File: config.mk
export PLATFORM = ihp-sg13g2
export DESIGN_NAME = instruction_fetch_unit_flat
export DESIGN_NICKNAME = d
export VERILOG_FILES = /design/src/rtl/instruction_fetch_unit_pkg.sv /design/src/rtl/instruction_fetch_unit_if.sv /design/src/rtl/instruction_fetch_unit_fifo.sv /design/src/rtl/instruction_fetch_unit.sv /design/src/flat_wrapper.sv
export SDC_FILE = /design/constraint.sdc
export NUM_CORES = 1
export LEC_CHECK = 0
export BUFFER_PORTS_ARGS = -buffer_cell sg13g2_buf_2
export CAP_MARGIN = 10
export CORE_ASPECT_RATIO = 0.6
export CORE_MARGIN = 30
export CORE_UTILIZATION = 61
export CTS_BUF_LIST = sg13g2_buf_16
export DETAILED_ROUTE_END_ITERATION = 16
export GPL_TIMING_DRIVEN = 0
export PLACE_DENSITY = 0.9
export SLEW_MARGIN = 20
export SYNTH_ARGS = -nofsm -noshare
export SYNTH_HDL_FRONTEND = slang
export SYNTH_SLANG_ARGS = --single-unit
export TNS_END_PERCENT = 1
File: constraint.sdc
create_clock -name clock -period 2.93 [get_ports clock]
set_input_delay 0.1465 -clock clock [delete_from_list [all_inputs] [get_ports clock]]
set_output_delay 0.1465 -clock clock [all_outputs]
set_load 0.03 [all_outputs]
File: src/rtl/instruction_fetch_unit_pkg.sv
// Shared types for the instruction fetch front end.
// Default widths, reset PC, fetch FSM states and buffer entry.
package fetch_pkg;

  localparam int FETCH_ADDR_W  = 64;
  localparam int FETCH_INSTR_W = 32;
  localparam logic [FETCH_ADDR_W-1:0] FETCH_RESET_PC = '0;

  typedef enum logic [1:0] {
    IDLE,
    REQ,
    DISCARD
  } fetch_state_e;

  typedef struct packed {
    logic [FETCH_INSTR_W-1:0] word;
    logic [FETCH_ADDR_W-1:0]  pc;
  } fetch_entry_t;

endpackage

File: src/rtl/instruction_fetch_unit_if.sv
// Memory-side req/ack bus and decode-side valid/ready bus
// of the instruction fetch unit.
interface fetch_mem_if
  import fetch_pkg::*;
#(
  parameter int AW = FETCH_ADDR_W,
  parameter int DW = FETCH_INSTR_W
);
  logic          memReq;
  logic [AW-1:0] memAddr;
  logic          memAck;
  logic [DW-1:0] memData;

  modport master (
    output memReq, memAddr,
    input  memAck, memData
  );
  modport slave (
    input  memReq, memAddr,
    output memAck, memData
  );
endinterface

interface fetch_dec_if
  import fetch_pkg::*;
#(
  parameter int AW = FETCH_ADDR_W,
  parameter int DW = FETCH_INSTR_W
);
  logic          instrValid;
  logic          instrReady;
  logic [DW-1:0] instruction;
  logic [AW-1:0] PC;
  logic [AW-1:0] PC4;

  modport master (
    output instrValid, instruction, PC, PC4,
    input  instrReady
  );
  modport slave (
    input  instrValid, instruction, PC, PC4,
    output instrReady
  );
endinterface

File: src/rtl/instruction_fetch_unit_fifo.sv
// Fetch buffer: power-of-2 synchronous FIFO with flush,
// occupancy count and combinational head read.
module fetch_fifo
  import fetch_pkg::*;
#(
  parameter int  DEPTH = 2,
  parameter type T     = fetch_entry_t,
  localparam int AW    = $clog2(DEPTH),
  localparam int CW    = AW + 1
) (
  input  logic          clk,
  input  logic          rst_n,
  input  logic          flush_i,
  input  logic          push_i,
  input  T              data_i,
  input  logic          pop_i,
  output T              head_o,
  output logic [CW-1:0] count_o
);

  T              mem_q [DEPTH];
  logic [AW-1:0] wr_q;
  logic [AW-1:0] rd_q;
  logic [CW-1:0] cnt_q;

  always_ff @(posedge clk) begin
    if (push_i && !flush_i) mem_q[wr_q] <= data_i;
  end

  always_ff @(posedge clk or negedge rst_n) begin
    if (!rst_n) begin
      wr_q  <= '0;
      rd_q  <= '0;
      cnt_q <= '0;
    end else if (flush_i) begin
      wr_q  <= '0;
      rd_q  <= '0;
      cnt_q <= '0;
    end else begin
      if (push_i) wr_q <= wr_q + AW'(1);
      if (pop_i)  rd_q <= rd_q + AW'(1);
      cnt_q <= cnt_q + CW'(push_i) - CW'(pop_i);
    end
  end

  assign head_o  = mem_q[rd_q];
  assign count_o = cnt_q;

endmodule

File: src/rtl/instruction_fetch_unit.sv
// Fetch PC, single-outstanding memory FSM and decode buffer.
// FETCH_ALIGN_CHECK_EN: misaligned redirects fault and halt issue.
module instruction_fetch_unit
  import fetch_pkg::*;
#(
  parameter logic [63:0] RESET_PC    = FETCH_RESET_PC,
  parameter int          FIFO_DEPTH  = 2,
  parameter int          ADDR_WIDTH  = FETCH_ADDR_W,
  parameter int          INSTR_WIDTH = FETCH_INSTR_W
) (
  input  logic                  clock,
  input  logic                  reset,
  fetch_mem_if.master           mem,
  fetch_dec_if.master           dec,
  input  logic                  redirect,
  input  logic [ADDR_WIDTH-1:0] PCin,
  output logic                  alignFault
);

  localparam int CW = $clog2(FIFO_DEPTH) + 1;

  typedef struct packed {
    logic [INSTR_WIDTH-1:0] word;
    logic [ADDR_WIDTH-1:0]  pc;
  } entry_t;

  fetch_state_e          state_q, state_d;
  logic [ADDR_WIDTH-1:0] fetch_pc_q, fetch_pc_d;
  logic [CW-1:0]         cnt;
  logic [CW-1:0]         cnt_after;
  logic                  push, pop, valid, halt;
  entry_t                head, wdata;

`ifdef FETCH_ALIGN_CHECK_EN
  logic fault_q, fault_d;
  assign fault_d = fault_q |
    (redirect && (PCin[1:0] != 2'b00));
  always_ff @(posedge clock or negedge reset) begin
    if (!reset) fault_q <= 1'b0;
    else        fault_q <= fault_d;
  end
  assign halt       = fault_d;
  assign alignFault = fault_q;
`else
  assign halt       = 1'b0;
  assign alignFault = 1'b0;
`endif

  always_ff @(posedge clock or negedge reset) begin
    if (!reset) begin
      state_q    <= IDLE;
      fetch_pc_q <= ADDR_WIDTH'(RESET_PC);
    end else begin
      state_q    <= state_d;
      fetch_pc_q <= fetch_pc_d;
    end
  end

  // Occupancy once this cycle's ack is pushed and head popped
  assign cnt_after = cnt + CW'(1) - CW'(pop);

  always_comb begin
    state_d = state_q;
    unique case (state_q)
      IDLE: begin
        if (!halt && (redirect ||
            cnt < CW'(FIFO_DEPTH)))
          state_d = REQ;
      end
      REQ: begin
        if (redirect) begin
          if (!mem.memAck)  state_d = DISCARD;
          else if (halt)    state_d = IDLE;
        end else if (mem.memAck) begin
          if (cnt_after >= CW'(FIFO_DEPTH))
            state_d = IDLE;
        end
      end
      DISCARD: begin
        if (mem.memAck)
          state_d = halt ? IDLE : REQ;
      end
      default: state_d = IDLE;
    endcase
  end

  always_comb begin
    mem.memReq  = (state_q == REQ);
    mem.memAddr = mem.memReq ? fetch_pc_q : '0;
    push        = mem.memReq && mem.memAck &&
                  !redirect;
    pop         = valid && dec.instrReady;
  end

  always_comb begin
    fetch_pc_d = fetch_pc_q;
    if (redirect)
      fetch_pc_d = PCin & ~ADDR_WIDTH'(3);
    else if (push)
      fetch_pc_d = fetch_pc_q + ADDR_WIDTH'(4);
  end

  assign wdata.word = mem.memData;
  assign wdata.pc   = fetch_pc_q;

  fetch_fifo #(
    .DEPTH (FIFO_DEPTH),
    .T     (entry_t)
  ) u_fifo (
    .clk     (clock),
    .rst_n   (reset),
    .flush_i (redirect),
    .push_i  (push),
    .data_i  (wdata),
    .pop_i   (pop),
    .head_o  (head),
    .count_o (cnt)
  );

  assign valid           = (cnt != '0);
  assign dec.instrValid  = valid;
  assign dec.instruction = valid ? head.word : '0;
  assign dec.PC          = valid ? head.pc : '0;
  assign dec.PC4         = valid ?
    head.pc + ADDR_WIDTH'(4) : '0;

endmodule

File: src/flat_wrapper.sv
// flat-port wrapper written by rule: the top's interface ports become plain ports
module instruction_fetch_unit_flat import fetch_pkg::*;
#(
  parameter logic [63:0] RESET_PC    = FETCH_RESET_PC,
  parameter int          FIFO_DEPTH  = 2,
  parameter int          ADDR_WIDTH  = FETCH_ADDR_W,
  parameter int          INSTR_WIDTH = FETCH_INSTR_W
)
  (clock, reset, redirect, PCin, alignFault, mem_memReq, mem_memAddr, mem_memAck, mem_memData, dec_instrValid, dec_instruction, dec_PC, dec_PC4, dec_instrReady);
  fetch_mem_if mem_i ();
  fetch_dec_if dec_i ();
  input  logic clock;
  input  logic reset;
  input  logic redirect;
  input  logic [ADDR_WIDTH-1:0] PCin;
  output logic alignFault;
  output wire logic [$bits(mem_i.memReq)-1:0] mem_memReq;
  output wire logic [$bits(mem_i.memAddr)-1:0] mem_memAddr;
  input wire logic [$bits(mem_i.memAck)-1:0] mem_memAck;
  input wire logic [$bits(mem_i.memData)-1:0] mem_memData;
  output wire logic [$bits(dec_i.instrValid)-1:0] dec_instrValid;
  output wire logic [$bits(dec_i.instruction)-1:0] dec_instruction;
  output wire logic [$bits(dec_i.PC)-1:0] dec_PC;
  output wire logic [$bits(dec_i.PC4)-1:0] dec_PC4;
  input wire logic [$bits(dec_i.instrReady)-1:0] dec_instrReady;
  assign mem_memReq = mem_i.memReq;
  assign mem_memAddr = mem_i.memAddr;
  assign mem_i.memAck = mem_memAck;
  assign mem_i.memData = mem_memData;
  assign dec_instrValid = dec_i.instrValid;
  assign dec_instruction = dec_i.instruction;
  assign dec_PC = dec_i.PC;
  assign dec_PC4 = dec_i.PC4;
  assign dec_i.instrReady = dec_instrReady;
  instruction_fetch_unit #(.RESET_PC(RESET_PC), .FIFO_DEPTH(FIFO_DEPTH), .ADDR_WIDTH(ADDR_WIDTH), .INSTR_WIDTH(INSTR_WIDTH)) u_core (.clock(clock), .reset(reset), .mem(mem_i), .dec(dec_i), .redirect(redirect), .PCin(PCin), .alignFault(alignFault));
endmodule
==> results of run 1 <==
-- layer usage --
| metal | part of all wire [%] | vias to the layer above | track usage (%) |
|---|---|---|---|
| Metal3 | 48 | 841 | 25.3 |
| Metal5 | 0.66 | - | 0.221 |
| Metal1 | - | 6887 | - |
| Metal4 | 6.4 | 30 | 0.658 |
| Metal2 | 45 | 6879 | 32.1 |
-- Yosys cell counts, drive strengths merged --
cell / number / share of area, %
nand2b: 54 / 1.8
o21ai: 98 / 3.2
and2: 109 / 3.6
nand2: 157 / 4.1
nor4: 22 / 1.3
and3: 15 / 0.69
or4: 5 / 0.26
mux2: 228 / 15
nor2: 72 / 1.9
xor2: 52 / 2.7
nand3b: 5 / 0.23
a21o: 10 / 0.46
nor2b: 47 / 1.5
a221oi: 10 / 0.52
dfrbpq: 256 / 45
buf: 217 / 7.2
and4: 10 / 0.52
nor3: 28 / 0.99
a22oi: 1 / 0.039
tiehi: 1 / 0.026
nand4: 47 / 1.8
tielo: 1 / 0.026
a21oi: 79 / 2.6
nand3: 58 / 1.9
or2: 6 / 0.20
or3: 3 / 0.14
xnor2: 34 / 1.8
inv: 18 / 0.35
-- repair_timing --
action	CTS	global route
setup buffers	6	6
endpoints found under the hold margin	0	0
gates resized for setup	45	11
endpoints found under the setup margin	136	53
pin swaps	4	6
-- cells by family (layout without fill, tap and decap cells) --
logic type / count (synthesis) / count (layout) / synth area share (%)
xor+xnor: 86 / 86 / 4.49
simple gates: 638 / 638 / 21.0
mux: 228 / 228 / 14.9
compound gates: 198 / 198 / 6.80
flops: 256 / 256 / 45.2
other cells: 2 / 195 / 0.0523
buf+inv: 235 / 715 / 7.60
-- worst reg2reg max path, delay by kind of cell, from the launching register on --
kind / cells / stage delay [ns]
AND/OR/NAND/NOR: 4 / 0.81
AO/OA/AOI/OAI: 1 / 0.16
buffers and inverters: 7 / 1.02
flip-flops: 1 / 0.17
XOR/XNOR: 1 / 0.15
-- power groups by stage --
stage	sequential, mW	clock [mW]	combinational [mW]
4_1_cts	6.82	3.09	3.30
3_3_place_gp	6.78	0	3.06
6_report	6.85	3.11	3.39
2_1_floorplan	6.66	0	2.25
5_1_grt	6.91	3.21	3.60
3_5_place_dp	6.85	0	3.24
-- registers in the layout, indices dropped and copies added (netlist names) --
register / cells
u_core.u_fifo.wr_q: 1
u_core.fetch_pc_q: 62
u_core.u_fifo.mem_q: 188
u_core.u_fifo.count_o: 2
u_core.u_fifo.rd_q: 1
u_core.state_q: 2
-- per-stage QoR --
stage / std cells / utilization, %
finish: 2316 / 78.4
global route: 2316 / 78.4
CTS: 2310 / 78.1
detailed placement: 2263 / 73.5
global placement: 2152 / 71.7
floorplan: 1836 / -
-- final cells by class --
| cell class | instances | area, sq um | area share [%] |
|---|---|---|---|
| inverters | 18 | 98.0 | 0.279 |
| plain buffers | 217 | 2020 | 5.76 |
| tie cells | 195 | 1420 | 4.04 |
| multi-input cells | 1150 | 13100 | 37.4 |
| clock buffers | 41 | 1860 | 5.30 |
| repair buffers | 439 | 4020 | 11.5 |
| flip-flops and latches | 256 | 12500 | 35.8 |
-- path summary, 6_finish.rpt --
path                                             from                    endpoint  slack, ns  cells past startpoint
setup / recovery                   u_core.u_fifo.rd_q                 dec_PC4[46]       0.03                     20
hold / removal                               PCin[35]       u_core.fetch_pc_q[35]       0.05                      3
setup reg to reg                u_core.fetch_pc_q[25]       u_core.fetch_pc_q[63]       0.46                     13
hold reg to reg            u_core.u_fifo.mem_q[1][65]  u_core.u_fifo.mem_q[1][65]       0.32                      1
max in group asynchronous                       reset        u_core.fetch_pc_q[3]       1.78                      5
min in group asynchronous                       reset       u_core.fetch_pc_q[46]       0.37                      2
==> flow_summary.yaml, run 1 <==
run_status:
  run_status: "finished, final reports clean"
sta:
  fmax_mhz: 345
  slew_viol_final: 0
  setup-violations-final: 0
  slew_headroom_pct: 82.7
  fin_crit_sh_pct: 99.0
  drv_fanout: 0
  period_needed_ns: 2.90
  whs_ns: 0.0532
  tightest_slew_ns: 0.435
  worst_slack_ns: 0.0287
  tns_ns: 0
  final-hold-violation-count: 0
  clock_skew_ns: 0.00916
grt:
  grt_pass1_vias: 14500
  overflow: 0
  grt_pass1_wl_mm: 122
  grt_antenna_before_repair: 0
  grt_max_degree: 9
  grtUsageTotal_pct: 14.4
critical_path:
  cp_top_family: "buffers and inverters"
  path_common_cell: "buf_8"
  path_class: "reg2out"
  slowest_stage: "or4_1"
  cp.arrival_ns: 2.75
  path_max_fanout: 8
  endpoint_kind: "output port"
  start_kind: "register"
  crit_chain: "buf_16 > buf_16 > buf_16 > buf_8 > buf_8 > buf_16 > buf_8 > buf_8 > nand4_1 > o21ai_1 > buf_2 > nand4_1 > buf_1 > buf_1 > buf_1 > buf_1 > or4_1 > nor3_2 > mux2_2 > buf_8"
  critPathBufInv: 14
  cpPeakStageDelay_ns: 0.31
  cp.required_ns: 2.78
min_path:
  hold_path_class: "in2reg"
pwr:
  p_sw_mw: 3.48
  sw_frac_of_total_pct: 26.1
  p_per_area_nw_per_um2: 381
  power_frac_comb_pct: 25.4
  clock_power_share_pct: 23.3
  leakage_nw: 881
  peakVddDrop_uv: 17300
  power_mw: 13.4
  p_int_mw: 9.87
  power_frac_seq_pct: 51.3
cells_and_area:
  syn_to_final_growth_pct: 26.3
  num_antenna_cells: 0
  final_area_sq_um: 35100
  final_common_cell: "buf_2"
  fillCellCount: 1775
  layout.nets: 2419
  final_cell_mix: "buf_2, dfrbpq_1, mux2_1, buf_1, tiehi"
  drive_gt1_share_pct: 21.6
clock_tree:
  h-tree-depth: 3
  cts_tree: "built"
  cts_max_path_buffers: 3
  path_clk_slew_ns: 0.02
  holdBufCountCts: 0
  clk_latency_ns: 0.26
  cts_root_buf: "buf_16"
  clock-sinks: 256
  cts_buffers: 41
synth:
  synth_cells: 1643
  yosysUniqueCellTypes: 36
  yosysSeqAreaShare_pct: 45.2
  syn_avg_cell_area_sq_um: 16.9
  yosysWarningCount: 1
  ys_ff_latch: 256
  netlist_area_sq_um: 27800
place:
  placedInstanceArea_sq_um: 32800
  pre_cts_ws_ns: -1.36
  gp_congestion: 0.607
  io_buffers: 316
  hpwl_mm: 70.3
floorplan:
  num_io_pins: 328
  initial_core_util_pct: 62.1
  core_sq_um: 44700
  die-height_microns: 225
  tap_cells: 0
  fp.dieArea_sq_um: 75600
  rows: 43
  dieWidth_microns: 335
job:
  drv_cap: 0
drt:
  wl_mm: 86.8
  metal2Wirelength_mm: 39.4
  num_vias: 14600
  wl_per_cell_microns: 37.5
  metal4_wirelength_mm: 5.52
  viasPerCell: 6.32
  drc_errors: 0
  dr.pass1.iters: 5
  dr_wl_metal3_mm: 41.3
  drt-initial-drc-count: 1123
  postRouteAntennaNets: 0
Note: power is estimated with default switching activity, not from simulation.
==> inputs of run 2 (changes only) <==
CORE_UTILIZATION = 57   (was 61)
PLACE_DENSITY = 0.85   (was 0.9)
clock period = 2.72 ns   (was 2.93 ns; I/O delays follow)
==> flow_summary.yaml, run 2 (same netlist as run 1, synthesis figures left out) <==
clock_tree:
  clock-sinks: 256
  h-tree-depth: 3
  cts_tree: "built"
  cts_max_path_buffers: 3
  clk_latency_ns: 0.26
  path_clk_slew_ns: 0.03
  cts_root_buf: "buf_16"
  cts_buffers: 41
drt:
  wl_mm: 87.9
  viasPerCell: 6.29
  postRouteAntennaNets: 0
  num_vias: 14500
  drc_errors: 0
  drt-initial-drc-count: 964
  metal4_wirelength_mm: 5.56
  metal2Wirelength_mm: 40.1
  dr_wl_metal3_mm: 41.8
  dr.pass1.iters: 5
  wl_per_cell_microns: 38.0
place:
  placedInstanceArea_sq_um: 32800
  io_buffers: 316
  gp_congestion: 0.611
  hpwl_mm: 70.7
cells_and_area:
  regMostFlops: "u_core.u_fifo.mem_q"
  final_cell_mix: "buf_2, dfrbpq_1, mux2_1, buf_1, tiehi"
  drive_gt1_share_pct: 22.2
  largest_reg_flops: 188
  final_core_util_pct: 72.8
  syn_to_final_growth_pct: 26.9
  final_area_sq_um: 35300
  final_common_cell: "buf_2"
  fillCellCount: 2102
  largestRegisters: "u_core.u_fifo.mem_q: 188 flops, u_core.fetch_pc_q: 62 flops"
  num_antenna_cells: 0
  layout.nets: 2413
critical_path:
  cp.required_ns: 2.58
  path_class: "reg2out"
  start_kind: "register"
  path_max_fanout: 8
  endpoint_kind: "output port"
  cp.arrival_ns: 2.59
grt:
  grtUsageTotal_pct: 13.8
  grt_pass1_wl_mm: 122
  grt_pass1_vias: 14300
  overflow: 0
  grt_max_degree: 9
  grt_antenna_before_repair: 0
floorplan:
  dieWidth_microns: 345
  tap_cells: 0
  core_sq_um: 48400
  die-height_microns: 231
  rows: 45
  fp.dieArea_sq_um: 79700
  num_io_pins: 328
  initial_core_util_pct: 57.4
min_path:
  hold_path_class: "in2reg"
sta:
  drv_fanout: 0
  slew_viol_final: 0
  fmax_mhz: 367
  period_needed_ns: 2.73
  whs_ns: 0.0414
  clock_skew_ns: 0.00758
  fin_crit_sh_pct: 100
  tns_ns: -0.00622
  rsz0062_at_grt: "yes"
  final-hold-violation-count: 0
  tightest_slew_ns: 0.420
  setup-violations-final: 1
  slew_headroom_pct: 83.3
  worst_slack_ns: -0.00622
pwr:
  p_per_area_nw_per_um2: 409
  p_int_mw: 10.7
  power_frac_seq_pct: 51.2
  p_sw_mw: 3.75
  power_frac_comb_pct: 25.6
  sw_frac_of_total_pct: 26.1
  clock_power_share_pct: 23.3
  leakage_nw: 1100
  peakVddDrop_uv: 10000
  power_mw: 14.4
run_status:
  run_status: "complete, but fails checks"
  violations: "negative setup slack"
job:
  drv_cap: 0
run 2: cell type report:
type / count / area, sq um / area share (%)
tie cells: 195 / 1420 / 4.01
repair buffers: 433 / 4150 / 11.8
plain buffers: 217 / 2070 / 5.87
multi-input cells: 1150 / 13100 / 37.2
clock buffers: 41 / 1860 / 5.28
inverters: 18 / 98.0 / 0.278
flip-flops and latches: 256 / 12500 / 35.6
run 2: timing repair:
item	in CTS	in global routing
gates cloned	0	0
gates resized for setup	64	28
setup buffers	4	2
hold buffers	0	0
endpoints found under the setup margin	143	78
pin swaps	5	6
endpoints found under the hold margin	0	0
run 2: path summary, 6_finish.rpt:
check	slack, ns	depth (start not counted)	from	to
max	-0.006	17	u_core.u_fifo.rd_q	dec_PC4[47]
min in group asynchronous	0.30	2	reset	u_core.fetch_pc_q[46]
min reg2reg	0.32	1	u_core.u_fifo.mem_q[0][92]	u_core.u_fifo.mem_q[0][92]
max in group asynchronous	1.63	5	reset	u_core.fetch_pc_q[7]
min	0.04	3	PCin[52]	u_core.fetch_pc_q[52]
max reg2reg	0.31	12	u_core.state_q[0]	u_core.u_fifo.mem_q[0][88]
run 2: per-stage QoR:
stage                     worst slack, ns  instances
after floorplan                     0.890       1836
after global placement              0.488       2152
after detailed placement            -1.66       2263
after CTS                         0.00484       2308
after global routing              -0.0756       2310
final                            -0.00622       2310
run 2: critical path, cell delays in order (launching register included):
cell      delay, ns
dfrbpq_2       0.20
buf_16         0.08
buf_16         0.08
buf_16         0.08
buf_8          0.09
buf_16         0.08
buf_16         0.08
buf_8          0.08
buf_16         0.08
nand4_1        0.09
o21ai_1        0.12
nand4_1        0.21
nor4_2         0.24
buf_8          0.14
buf_8          0.08
nand3_1        0.08
a221oi_1       0.29
buf_2          0.21
run 2: routing by layer:
metal / vias up / GRT usage [%] / share of wire (%)
Metal1: 6884 / - / -
Metal2: 6826 / 30.5 / 46
Metal3: 779 / 24.4 / 48
Metal4: 39 / 0.806 / 6.3
Metal5: - / 0.0344 / 0.43
run 2: power by group through the flow:
stage	registers [mW]	clock network [mW]	logic [mW]
2_1_floorplan	7.17	0	2.43
3_3_place_gp	7.30	0	3.31
3_5_place_dp	7.37	0	3.50
4_1_cts	7.34	3.34	3.58
5_1_grt	7.44	3.46	3.91
6_report	7.37	3.35	3.69
==> inputs of run 3 (changes only) <==
SETUP_SLACK_MARGIN = 0.5   (was not set)
==> flow_summary.yaml, run 3 (same netlist as run 1, synthesis figures left out) <==
run_status:
  run_status: "finished, final reports clean"
drt:
  viasPerCell: 6.30
  dr_wl_metal3_mm: 41.9
  metal2Wirelength_mm: 40.5
  dr.pass1.iters: 4
  metal4_wirelength_mm: 5.67
  drc_errors: 0
  wl_mm: 88.5
  top_layer_used: "Metal5"
  num_vias: 14700
  drt-initial-drc-count: 1064
  wl_per_cell_microns: 37.8
  postRouteAntennaNets: 0
cells_and_area:
  final_core_util_pct: 73.8
  layout.nets: 2442
  fillCellCount: 2052
  syn_to_final_growth_pct: 28.7
  multiInputGateArea_sq_um: 13100
  num_antenna_cells: 0
  register_area_sq_um: 12500
  final_cell_mix: "buf_2, dfrbpq_1, mux2_1, buf_1, tiehi"
  final_common_cell: "buf_2"
  regMostFlops: "u_core.u_fifo.mem_q"
  drive_gt1_share_pct: 22.5
  largestRegisters: "u_core.u_fifo.mem_q: 188 flops, u_core.fetch_pc_q: 62 flops"
  largest_reg_flops: 188
clock_tree:
  h-tree-depth: 3
  path_clk_slew_ns: 0.03
  cts_root_buf: "buf_16"
  clk_latency_ns: 0.26
  cts_buffers: 41
  clock-sinks: 256
  cts_tree: "built"
  cts_max_path_buffers: 3
  holdBufCountCts: 0
sta:
  period_needed_ns: 2.63
  clock_skew_ns: 0.00771
  fin_crit_sh_pct: 96.8
  setup-violations-final: 0
  slew_viol_final: 0
  tightest_slew_ns: 0.471
  fmax_mhz: 380
  tns_ns: 0
  slew_headroom_pct: 81.2
  final-hold-violation-count: 0
  rsz0062_at_grt: "yes"
  drv_fanout: 0
  whs_ns: 0.0406
critical_path:
  rr_endpoint: "u_core.u_fifo.mem_q[0][88]"
  rr_worst_depth: 12
  path_common_cell: "buf_16"
  cp.required_ns: 2.58
  cpPeakStageDelay_ns: 0.26
  r2r_slack_ns: 0.23
  path_class: "reg2out"
  endpoint_kind: "output port"
  crit_chain: "buf_16 > buf_16 > buf_16 > buf_16 > buf_16 > buf_16 > buf_16 > buf_16 > nand4_1 > o21ai_1 > nand4_1 > buf_1 > buf_1 > or4_1 > nor3_1 > mux2_1 > buf_2"
  cp.arrival_ns: 2.50
  path_max_fanout: 8
  slowest_stage: "or4_1"
  start_kind: "register"
  rr_startpoint: "u_core.state_q[0]"
floorplan:
  num_io_pins: 328
  initial_core_util_pct: 57.4
  fp.dieArea_sq_um: 79700
  dieWidth_microns: 345
  tap_cells: 0
  core_sq_um: 48400
  rows: 45
  die-height_microns: 231
grt:
  grt_max_degree: 9
  grtUsageTotal_pct: 13.9
  grt_antenna_before_repair: 0
  overflow: 0
  grt_pass1_wl_mm: 123
  grt_pass1_vias: 14400
pwr:
  power_frac_seq_pct: 50.9
  peakVddDrop_uv: 6300
  p_sw_mw: 3.79
  sw_frac_of_total_pct: 26.1
  p_per_area_nw_per_um2: 405
  clock_power_share_pct: 23.2
  power_mw: 14.5
  p_int_mw: 10.7
  power_frac_comb_pct: 25.9
  leakage_nw: 1080
min_path:
  hold_path_class: "in2reg"
  min_to: "u_core.fetch_pc_q[52]"
  hold_depth: 3
  hp-start: "PCin[52]"
job:
  drv_cap: 0
place:
  hpwl_mm: 70.7
  gp_congestion: 0.611
  io_buffers: 316
## run 3: metal layers
layer	global-route usage (%)	up-vias
Metal1	-	6941
Metal2	31.3	6910
Metal3	24.3	847
Metal4	0.706	36
Metal5	0.0689	-
## run 3: worst max-delay path by stage
| stage | from | end | depth (start not counted) |
|---|---|---|---|
| floorplan | u_core.u_fifo.rd_q | dec_PC4[60] | 10 |
| global placement | u_core.u_fifo.rd_q | dec_PC4[13] | 11 |
| detailed placement | u_core.u_fifo.rd_q | dec_PC[41] | 19 |
| CTS | u_core.u_fifo.rd_q | dec_PC4[47] | 17 |
| global route | u_core.u_fifo.rd_q | dec_PC4[47] | 15 |
| finish | u_core.u_fifo.rd_q | dec_PC4[46] | 17 |
## run 3: what timing repair did
item,in CTS,in global routing
setup buffers,23,12
setup endpoints to repair,202,203
resized for setup,101,15
pin swaps,11,12
## run 3: power by group through the flow
stage	sequential, mW	clock (mW)	combinational [mW]
after floorplan	7.17	0	2.43
after global placement	7.30	0	3.31
after detailed placement	7.37	0	3.50
after CTS	7.34	3.34	3.64
after global routing	7.44	3.46	3.97
final	7.37	3.36	3.75
## run 3: area by class of cell
cell class	instances	share of cell area, %
tie cells	195	3.96
flip-flops and latches	256	35.1
repair buffers	462	12.5
multi-input cells	1150	36.8
clock buffers	41	5.21
plain buffers	217	6.13
inverters	18	0.274
## run 3: critical path, delay by kind of cell (launching register included)
kind,cells,cell delay [ns]
AO/OA/AOI/OAI,1,0.12
buffers and inverters,11,0.87
flip-flops,1,0.21
AND/OR/NAND/NOR,4,0.75
multiplexers,1,0.26
## run 3: per-stage QoR
stage | worst slack, ns | cell area [sq um] | cells
floorplan | 0.890 | 29200 | 1836
global placement | 0.488 | 32000 | 2152
detailed placement | -1.66 | 32800 | 2263
CTS | 0.151 | 35600 | 2327
global route | 0.000493 | 35700 | 2339
finish | 0.0884 | 35700 | 2339
